### src/rtl/debug_uart_tx.sv
// Debug snapshot transmitter: a step pulse latches pc/alu/ctrl and sends them
// as an 8-byte UART 8N1 frame (A5, pc, alu MSB..LSB, ctrl, xor checksum).
module debug_uart_tx #(
    parameter int CLKS_PER_BIT = 434,
    parameter int PC_W         = 5,
    parameter int DATA_W       = 32,
    parameter int CTRL_W       = 8
) (
    input  logic              clk,
    input  logic              rst,
    input  logic              step,
    input  logic [PC_W-1:0]   pc_in,
    input  logic [DATA_W-1:0] alu_in,
    input  logic [CTRL_W-1:0] ctrl_in,
    output logic              tx,
    output logic              busy,
    output logic              overrun,
    output logic [7:0]        drop_cnt,
    output logic [1:0]        dbg_state
);

    localparam int               CNT_W     = (CLKS_PER_BIT > 1) ? $clog2(CLKS_PER_BIT) : 1;
    localparam logic [CNT_W-1:0] CNT_LAST  = CNT_W'(CLKS_PER_BIT - 1);
    localparam logic [7:0]       SYNC_BYTE = 8'hA5;

    typedef enum logic [1:0] {
        S_IDLE  = 2'd0,
        S_START = 2'd1,
        S_DATA  = 2'd2,
        S_STOP  = 2'd3
    } state_t;

    state_t              r_state;
    logic [CNT_W-1:0]    r_cnt;
    logic [2:0]          r_bit_idx;
    logic [2:0]          r_byte_idx;
    logic [7:0]          r_shift;
    logic                r_tx;
    logic                r_busy;
    logic                r_overrun;
    logic [7:0]          r_drop_cnt;
    logic [7:0]          r_pc;
    logic [DATA_W-1:0]   r_alu;
    logic [CTRL_W-1:0]   r_ctrl;

    state_t              w_state_next;
    logic [CNT_W-1:0]    w_cnt_next;
    logic [2:0]          w_bit_idx_next;
    logic [2:0]          w_byte_idx_next;
    logic [7:0]          w_shift_next;
    logic                w_tx_next;
    logic                w_accept;
    logic                w_drop;
    logic                w_cnt_done;
    logic [7:0]          w_pc_ext;
    logic [7:0]          w_checksum;
    logic [7:0]          w_cur_byte;

    // busy is registered, so a step on the edge where busy falls is still a drop.
    assign w_accept   = step & ~r_busy;
    assign w_drop     = step & r_busy;
    assign w_cnt_done = (r_cnt == CNT_LAST);
    assign w_pc_ext   = 8'(pc_in);

    assign w_checksum = r_pc ^ r_alu[31:24] ^ r_alu[23:16] ^ r_alu[15:8]
                      ^ r_alu[7:0] ^ r_ctrl;

    always_comb begin
        w_cur_byte = SYNC_BYTE;
        case (r_byte_idx)
            3'd0:    w_cur_byte = SYNC_BYTE;
            3'd1:    w_cur_byte = r_pc;
            3'd2:    w_cur_byte = r_alu[31:24];
            3'd3:    w_cur_byte = r_alu[23:16];
            3'd4:    w_cur_byte = r_alu[15:8];
            3'd5:    w_cur_byte = r_alu[7:0];
            3'd6:    w_cur_byte = r_ctrl;
            default: w_cur_byte = w_checksum;
        endcase
    end

    always_comb begin
        w_state_next    = r_state;
        w_cnt_next      = r_cnt;
        w_bit_idx_next  = r_bit_idx;
        w_byte_idx_next = r_byte_idx;
        w_shift_next    = r_shift;
        case (r_state)
            S_IDLE: begin
                if (w_accept) begin
                    w_state_next    = S_START;
                    w_cnt_next      = '0;
                    w_bit_idx_next  = '0;
                    w_byte_idx_next = '0;
                end
            end
            S_START: begin
                if (w_cnt_done) begin
                    w_state_next   = S_DATA;
                    w_cnt_next     = '0;
                    w_bit_idx_next = '0;
                    w_shift_next   = w_cur_byte;
                end else begin
                    w_cnt_next = r_cnt + CNT_W'(1);
                end
            end
            S_DATA: begin
                if (w_cnt_done) begin
                    w_cnt_next = '0;
                    if (r_bit_idx == 3'd7) begin
                        w_state_next = S_STOP;
                    end else begin
                        w_bit_idx_next = r_bit_idx + 3'd1;
                        w_shift_next   = {1'b0, r_shift[7:1]};
                    end
                end else begin
                    w_cnt_next = r_cnt + CNT_W'(1);
                end
            end
            S_STOP: begin
                if (w_cnt_done) begin
                    w_cnt_next = '0;
                    if (r_byte_idx == 3'd7) begin
                        w_state_next = S_IDLE;
                    end else begin
                        w_byte_idx_next = r_byte_idx + 3'd1;
                        w_state_next    = S_START;
                    end
                end else begin
                    w_cnt_next = r_cnt + CNT_W'(1);
                end
            end
            default: begin
                w_state_next = S_IDLE;
            end
        endcase
    end

    // Line level is computed for the next state so tx comes straight from a flop.
    always_comb begin
        w_tx_next = 1'b1;
        case (w_state_next)
            S_START: w_tx_next = 1'b0;
            S_DATA:  w_tx_next = w_shift_next[0];
            default: w_tx_next = 1'b1;
        endcase
    end

    always_ff @(posedge clk) begin
        if (rst) begin
            r_state    <= S_IDLE;
            r_cnt      <= '0;
            r_bit_idx  <= '0;
            r_byte_idx <= '0;
            r_shift    <= '0;
            r_tx       <= 1'b1;
            r_busy     <= 1'b0;
        end else begin
            r_state    <= w_state_next;
            r_cnt      <= w_cnt_next;
            r_bit_idx  <= w_bit_idx_next;
            r_byte_idx <= w_byte_idx_next;
            r_shift    <= w_shift_next;
            r_tx       <= w_tx_next;
            r_busy     <= (w_state_next != S_IDLE);
        end
    end

    always_ff @(posedge clk) begin
        if (rst) begin
            r_pc   <= '0;
            r_alu  <= '0;
            r_ctrl <= '0;
        end else if (w_accept) begin
            r_pc   <= w_pc_ext;
            r_alu  <= alu_in;
            r_ctrl <= ctrl_in;
        end
    end

    always_ff @(posedge clk) begin
        if (rst) begin
            r_overrun  <= 1'b0;
            r_drop_cnt <= '0;
        end else if (w_drop) begin
            r_overrun <= 1'b1;
            if (r_drop_cnt != 8'hFF) begin
                r_drop_cnt <= r_drop_cnt + 8'd1;
            end
        end
    end

    assign tx        = r_tx;
    assign busy      = r_busy;
    assign overrun   = r_overrun;
    assign drop_cnt  = r_drop_cnt;
    assign dbg_state = r_state;

endmodule

### config.mk
export PLATFORM = ihp-sg13g2
export DESIGN_NAME = debug_uart_tx
export DESIGN_NICKNAME = d
export VERILOG_FILES = /design/src/rtl/debug_uart_tx.sv
export SDC_FILE = /design/constraint.sdc
export NUM_CORES = 1
export LEC_CHECK = 0
export ABC_CLOCK_PERIOD_IN_PS = 2320
export BUFFER_PORTS_ARGS = -buffer_cell sg13g2_buf_4
export CORE_ASPECT_RATIO = 1.2
export CORE_MARGIN = 30
export CORE_UTILIZATION = 40
export CTS_CLUSTER_SIZE = 7
export DETAILED_ROUTE_END_ITERATION = 16
export PLACE_DENSITY = 0.68
export SKIP_LAST_GASP = 1
export SYNTH_ARGS = -nofsm -noshare
export SYNTH_HDL_FRONTEND = slang
export SYNTH_SLANG_ARGS = --single-unit
### constraint.sdc
create_clock -name clk -period 2.32 [get_ports clk]
set_input_delay 0.116 -clock clk [delete_from_list [all_inputs] [get_ports clk]]
set_output_delay 0.116 -clock clk [all_outputs]
set_load 0.02 [all_outputs]
==> results of run 1 <==
==> routing by layer <==
metal,global-route usage [%],vias to the layer above
Metal1,-,2165
Metal2,16.1,1790
Metal3,8.14,84
Metal4,0.211,0
Metal5,0,-
==> cells in the mapped netlist (all sizes together) (5+ instances only) <==
cell type | n | area share [%]
a21oi | 68 | 7.6
a221oi | 8 | 1.4
a22oi | 19 | 2.5
and2 | 14 | 1.6
buf | 36 | 3.6
dfrbpq | 81 | 49
inv | 10 | 0.67
mux2 | 9 | 2.0
nand2 | 101 | 9.1
nand2b | 14 | 1.6
nand3 | 16 | 1.8
nand3b | 6 | 0.94
nand4 | 5 | 0.67
nor2 | 30 | 2.7
nor2b | 18 | 2.0
nor3 | 8 | 0.90
o21ai | 15 | 1.7
xnor2 | 31 | 5.6
xor2 | 12 | 2.2
==> flip-flops by register name (all words and copies together) (netlist names) <==
register	cells
tx	1
r_cnt	9
r_bit_idx	3
busy	1
dbg_state	2
r_ctrl	8
r_shift	8
r_byte_idx	3
overrun	1
r_pc	5
r_alu	32
drop_cnt	8
==> final timing paths <==
check / start / end / slack [ns] / cells after the start
worst min-delay path: alu_in[18] / r_alu[18] / 0.02 / 3
worst min register to register: overrun / overrun / 0.29 / 2
worst max-delay path: r_cnt[1] / r_shift[1] / 0.77 / 8
worst max register to register: r_cnt[1] / r_shift[1] / 0.77 / 8
==> worst max-delay path, cell delays in order, from the launching register on <==
cell and delay [ns]:
dfrbpq_1 0.20, nand2b_2 0.13, nor4_2 0.25, buf_1 0.20, and2_1 0.17, buf_1 0.17
nor2_1 0.10, a22oi_1 0.11, a21oi_1 0.08
==> final cells by class <==
type | count | area share [%]
multi-input cells | 388 | 33.9
repair buffers | 147 | 17.2
tie cells | 81 | 5.29
clock buffers | 17 | 6.74
inverters | 10 | 0.490
flip-flops and latches | 81 | 35.7
clock inverters | 15 | 0.734
==> power by group <==
part | switching (mW) | internal [mW] | total [mW]
clock | 0.465 | 1.05 | 1.52
combinational | 0.140 | 0.162 | 0.303
sequential | 0.0361 | 1.96 | 1.99
==> kinds of logic (layout without fill, tap and decap cells) <==
| kind of cell | after synthesis | in the layout |
|---|---|---|
| other cells | 1 | 81 |
| mux | 9 | 9 |
| compound gates | 114 | 114 |
| buf+inv | 46 | 189 |
| xor+xnor | 43 | 43 |
| simple gates | 222 | 222 |
| flops | 81 | 81 |
==> summary.md, run 1 <==
| Metric | Value |
|---|---|
| RSZ-0062 raised after global routing | no |
| Warnings, synthesis | 1 |
| Wl on Metal2 | 9640 um |
| Sequential fraction of the synthesis area | 49.1% |
| Total power | roughly 3.8 mW |
| Final hold vios | 0 |
| CTS Buf Count | 17 |
| Final Slew Violations | 0 |
| Initial DRC count | about 150 |
| Most common cell after layout, fill and taps aside | nand2_1 |
| H-Tree Depth | 4 |
| # IOs | 61 |
| Worst hold slack | 0.0173 ns |
| Vias in the first global route | 4162 |
| Share of cells above drive strength 1 | 10.7% |
| Period minus WS final | around 1.5 ns |
| Outcome | finished with violations |
| Setup TNS | 0 ns |
| FF+latch count, synth | 81 |
| PwrDens | approximately 340 nW/um^2 |
| Post-CTS setup buffer count | 0 |
| Post-DP HPWL | 12900 um |
| Crit path kind | reg -> reg |
| Pin count of the biggest net entering global routing | 17 |
| # port buffers | 60 |
| Congestion Overflow GR | 0 |
| Post-route setup slack | 0.772 ns |
| Crit path max fanout | 7 |
| Max cap viols | 0 |
| Syn Inst Count | 516 |
| Site Rows | 41 |
| Number of fill cells | 1104 |
| CTS tree | built |
| Tap cells | 0 |
| XOR/XNOR share of the synthesized area | 7.72% |
| Post-layout instance count excluding filler cells | 739 |
| Placed inst area | 9550 um^2 |
| Leading cell types in the layout, fill and taps excluded | nand2_1, dfrbpq_1, tiehi |
| Nets@finish | 774 |
| LEAKAGE | 626 nW |
| Post-route cell area | around 11000 um^2 |
| CTS resizes | 0 |
| Area of the multi-input gates | 3770 um^2 |
| Sinks on Clock Net | 81 |
| Unique masters post-synth | 30 |
| Top FF cell, synth | dfrbpq_1 |
| Wire length on Metal3 | 6670 um |
| Failing checks | max-fanout violations |
| Core ar. | roughly 20000 um^2 |
| CP arrival | 1.72 ns |
| Final period util | between 60% and 70% |
| Pre-CTS WS | ~0.82 ns |
| Initial Util | roughly two fifths |
| Max VDD drop | around 4.3 mV |
| Crit. End Element | flip-flop |
| Initial antenna violation count | 0 |
| Max Used Layer | Metal4 |
| Worst endpoint required time | 2.49 ns |
| Pre-Repair DR Iteration Count | 4 |
| Hold Crit Class | in -> reg |
| Die Height | 216 um |
| Post-route ant nets | 0 |
| Compound-Gate Fraction of Synth Area | 13.9% |
| Antenna Cells | 0 |
| Critical Path Source Type | flip-flop |
| Core Util, Final | 55.6% |
| Cts hold-fix bufs | 45 |
| First-pass GRT wire length | 27200 um |
| Final GP Congestion | 0.518 |
| Reg area | approximately 4000 um^2 |
| Actual slew at the worst max-slew pin | between 0.5 and 0.6 ns |
| Mux contribution to synthesized area | just over 2% |
| Skew-Pair Late Insertion Delay | about 0.3 ns |
| Clock skew | 0.00440 ns |
| Placed cells | around 660 |
| DRC | 0 |
| Simple-gate share of the synthesized area | 22.9% |
| Slew HR | 78.8% |
| Worst-path clk slew | 0.03 ns |
| Gr usage total | roughly 5.9% |
| Die width | 190 um |
| Fmax | 646 MHz |
| Die area | around 40000 um^2 |
| Synthesized area | 8090 um^2 |
| Max-fanout violation count | 1 |
| Area delta synth->final | 37.4% |
| DR vias/cell | 5.47 |
| Metal4 WL | between 500 and 600 um |
| Clock Path Buffers | 2 |
| Wire length per cell | 22.8 um |
| Root Driver | buf_8 |
| Finish-stage setup viols | 0 |
| Largest family of logic cells by synthesized area | simple AND/OR/NAND/NOR gates |
| WL final | 16800 um |
| Syn_area_per_cell | 15.7 um^2 |
| DR vias | just over 4000 |
Note: power is estimated with default switching activity, not from simulation.
==> run 2: changes to the inputs <==
--- a/config.mk
+++ b/config.mk
@@ -5,7 +5,7 @@
 export SDC_FILE = /design/constraint.sdc
 export NUM_CORES = 1
 export LEC_CHECK = 0
-export ABC_CLOCK_PERIOD_IN_PS = 2320
+export ABC_CLOCK_PERIOD_IN_PS = 1500
 export BUFFER_PORTS_ARGS = -buffer_cell sg13g2_buf_4
 export CORE_ASPECT_RATIO = 1.2
 export CORE_MARGIN = 30
==> constraint.sdc (replaced) <==
create_clock -name clk -period 1.5 [get_ports clk]
set_input_delay 0.075 -clock clk [delete_from_list [all_inputs] [get_ports clk]]
set_output_delay 0.075 -clock clk [all_outputs]
set_load 0.02 [all_outputs]
==> summary.md, run 2 (synthesis gave the netlist of run 1 again) <==
| Metric | Value |
|---|---|
| Crit. End Element | flip-flop |
| Area delta synth->final | 39.2% |
| RSZ-0062 raised after global routing | no |
| DR vias/cell | 5.40 |
| Pre-CTS WS | about 0.11 ns |
| H-Tree Depth | 4 |
| Hold Path Origin | rst |
| Critical-path top delay cell | dfrbpq_1 |
| Max reg flops | 32 |
| Final period util | 89.0% |
| Die width | 190 um |
| Final hold vios | 0 |
| Max VDD drop | 5.67 mV |
| Gr usage total | 5.82% |
| Tap cells | 0 |
| Worst path bufs/invs | 2 |
| Crit path max fanout | 8 |
| Die area | 41000 um^2 |
| Clock skew | 0.00298 ns |
| Leading cell types in the layout, fill and taps excluded | nand2_1, dfrbpq_1, tiehi |
| First-pass GRT wire length | around 27000 um |
| Final Slew Violations | 0 |
| Worst R2R Path Depth | 7 |
| Initial antenna violation count | 0 |
| Actual slew at the worst max-slew pin | 0.306 ns |
| Most common cell after layout, fill and taps aside | nand2_1 |
| Worst hold path depth | 3 |
| Core Util, Final | between 50% and 60% |
| # port buffers | 60 |
| Hold Path End | tx |
| Failing checks | max-fanout violations |
| Flop2flop setup slack | 0.17 ns |
| Post-route ant nets | 0 |
| PwrDens | 525 nW/um^2 |
| WL final | 17100 um |
| Core ar. | 20000 um^2 |
| Critical Path Source Type | flip-flop |
| CP cell instances | buf_1 -> buf_1 -> mux2_1 -> a22oi_1 -> nand3_1 -> o21ai_1 -> a21oi_1 |
| Initial Util | 40.4% |
| Initial DRC count | between 200 and 250 |
| Worst endpoint required time | approximately 1.7 ns |
| Worst hold slack | 0.0397 ns |
| Critical path's top delay family | buffers and inverters |
| Clock Path Buffers | 2 |
| Setup TNS | 0 ns |
| R2r startpoint | r_byte_idx[2] |
| Largest registers | r_alu: 32 flops, r_cnt: 9 flops |
| DR vias | between 4000 and 5000 |
| Vias in the first global route | 4201 |
| Share of cells above drive strength 1 | 11.3% |
| Crit path kind | reg -> reg |
| Reg2reg end | r_shift[1] |
| Top reg by flops | r_alu |
| Total power | around 6 mW |
| Fmax | 749 MHz |
| Post-DP HPWL | 13400 um |
| Nets@finish | 787 |
| Final GP Congestion | 0.521 |
| Worst-path clk slew | 0.03 ns |
| Congestion Overflow GR | 0 |
| Post-route setup slack | roughly 0.17 ns |
| Pin count of the biggest net entering global routing | 17 |
| Max-fanout violation count | 1 |
| # IOs | 61 |
| Critical path's largest stage delay | 0.27 ns |
| Slew HR | 87.8% |
| Hold Crit Class | in -> reg |
| DRC | 0 |
| CTS Buf Count | 17 |
| Max cap viols | 0 |
| Wire length per cell | 22.7 um |
| Finish-stage setup viols | 0 |
| Period minus WS final | 1.33 ns |
| Site Rows | 41 |
| Skew-Pair Late Insertion Delay | 0.29 ns |
| Root Driver | buf_8 |
| Die Height | between 200 and 250 um |
| Sinks on Clock Net | 81 |
| CP most frequent cell | buf_1 |
| LEAKAGE | between 600 and 700 nW |
| Antenna Cells | 0 |
| CTS tree | built |
| CP arrival | 1.50 ns |
| Outcome | finished with violations |
| Pre-Repair DR Iteration Count | 4 |
## run 2: changes by cell type in the layout (fill, tap and decap cells not counted), sizes merged
cell	change
dlygate4sd3	+1
buf	+12
## run 2: worst max-delay path by stage
stage | cells past startpoint | endpoint | slack [ns] | startpoint
3_3_place_gp | 7 | dbg_state[0] | 0.15 | r_cnt[6]
2_1_floorplan | 7 | tx | 0.38 | r_cnt[2]
3_5_place_dp | 7 | dbg_state[0] | 0.11 | r_cnt[1]
5_1_grt | 7 | tx | 0.03 | r_cnt[5]
6_report | 7 | r_shift[1] | 0.17 | r_byte_idx[2]
4_1_cts | 7 | tx | 0.08 | r_cnt[1]
## run 2: worst min-delay path, cell delays in order
cell and delay (ns):
buf_4 0.08, nor2_1 0.05, nand4_1 0.05
## run 2: area by class of cell
type	instances	area, um^2
Clock buffer	17	749
Fill cell	1082	8750
Timing Repair Buffer	160	2050
Multi-Input combinational cell	388	3770
Tie cell	81	588
Inverter	10	54.4
Sequential cell	81	3970
Clock inverter	15	81.6
## run 2: layer usage
| metal | track usage [%] | wire length, um | up-vias | share of wire [%] |
|---|---|---|---|---|
| Metal5 | 0 | 0 | - | 0 |
| Metal1 | - | - | 2187 | - |
| Metal4 | 0.199 | 869 | 0 | 5.1 |
| Metal3 | 8.12 | 6620 | 116 | 39 |
| Metal2 | 16.0 | 9590 | 1756 | 56 |
## run 2: what timing repair did
action / 4_1_cts / 5_1_grt
hold buffers: 46 / 0
setup buffers: 0 / 2
setup endpoints to repair: 0 / 2
hold endpoints to repair: 46 / 0
gates resized for setup: 0 / 0
## run 2: power by group
group	total, mW	switching, mW	internal, mW
clock network	2.34	0.718	1.62
registers	3.08	0.0554	3.03
logic	0.482	0.221	0.262
## run 2: through the flow
step                      instance area [um^2]  cells
after floorplan                           8670    596
after global placement                    9660    672
after detailed placement                  9660    672
after CTS                                11200    750
after global routing                     11300    752
final                                    11300    752
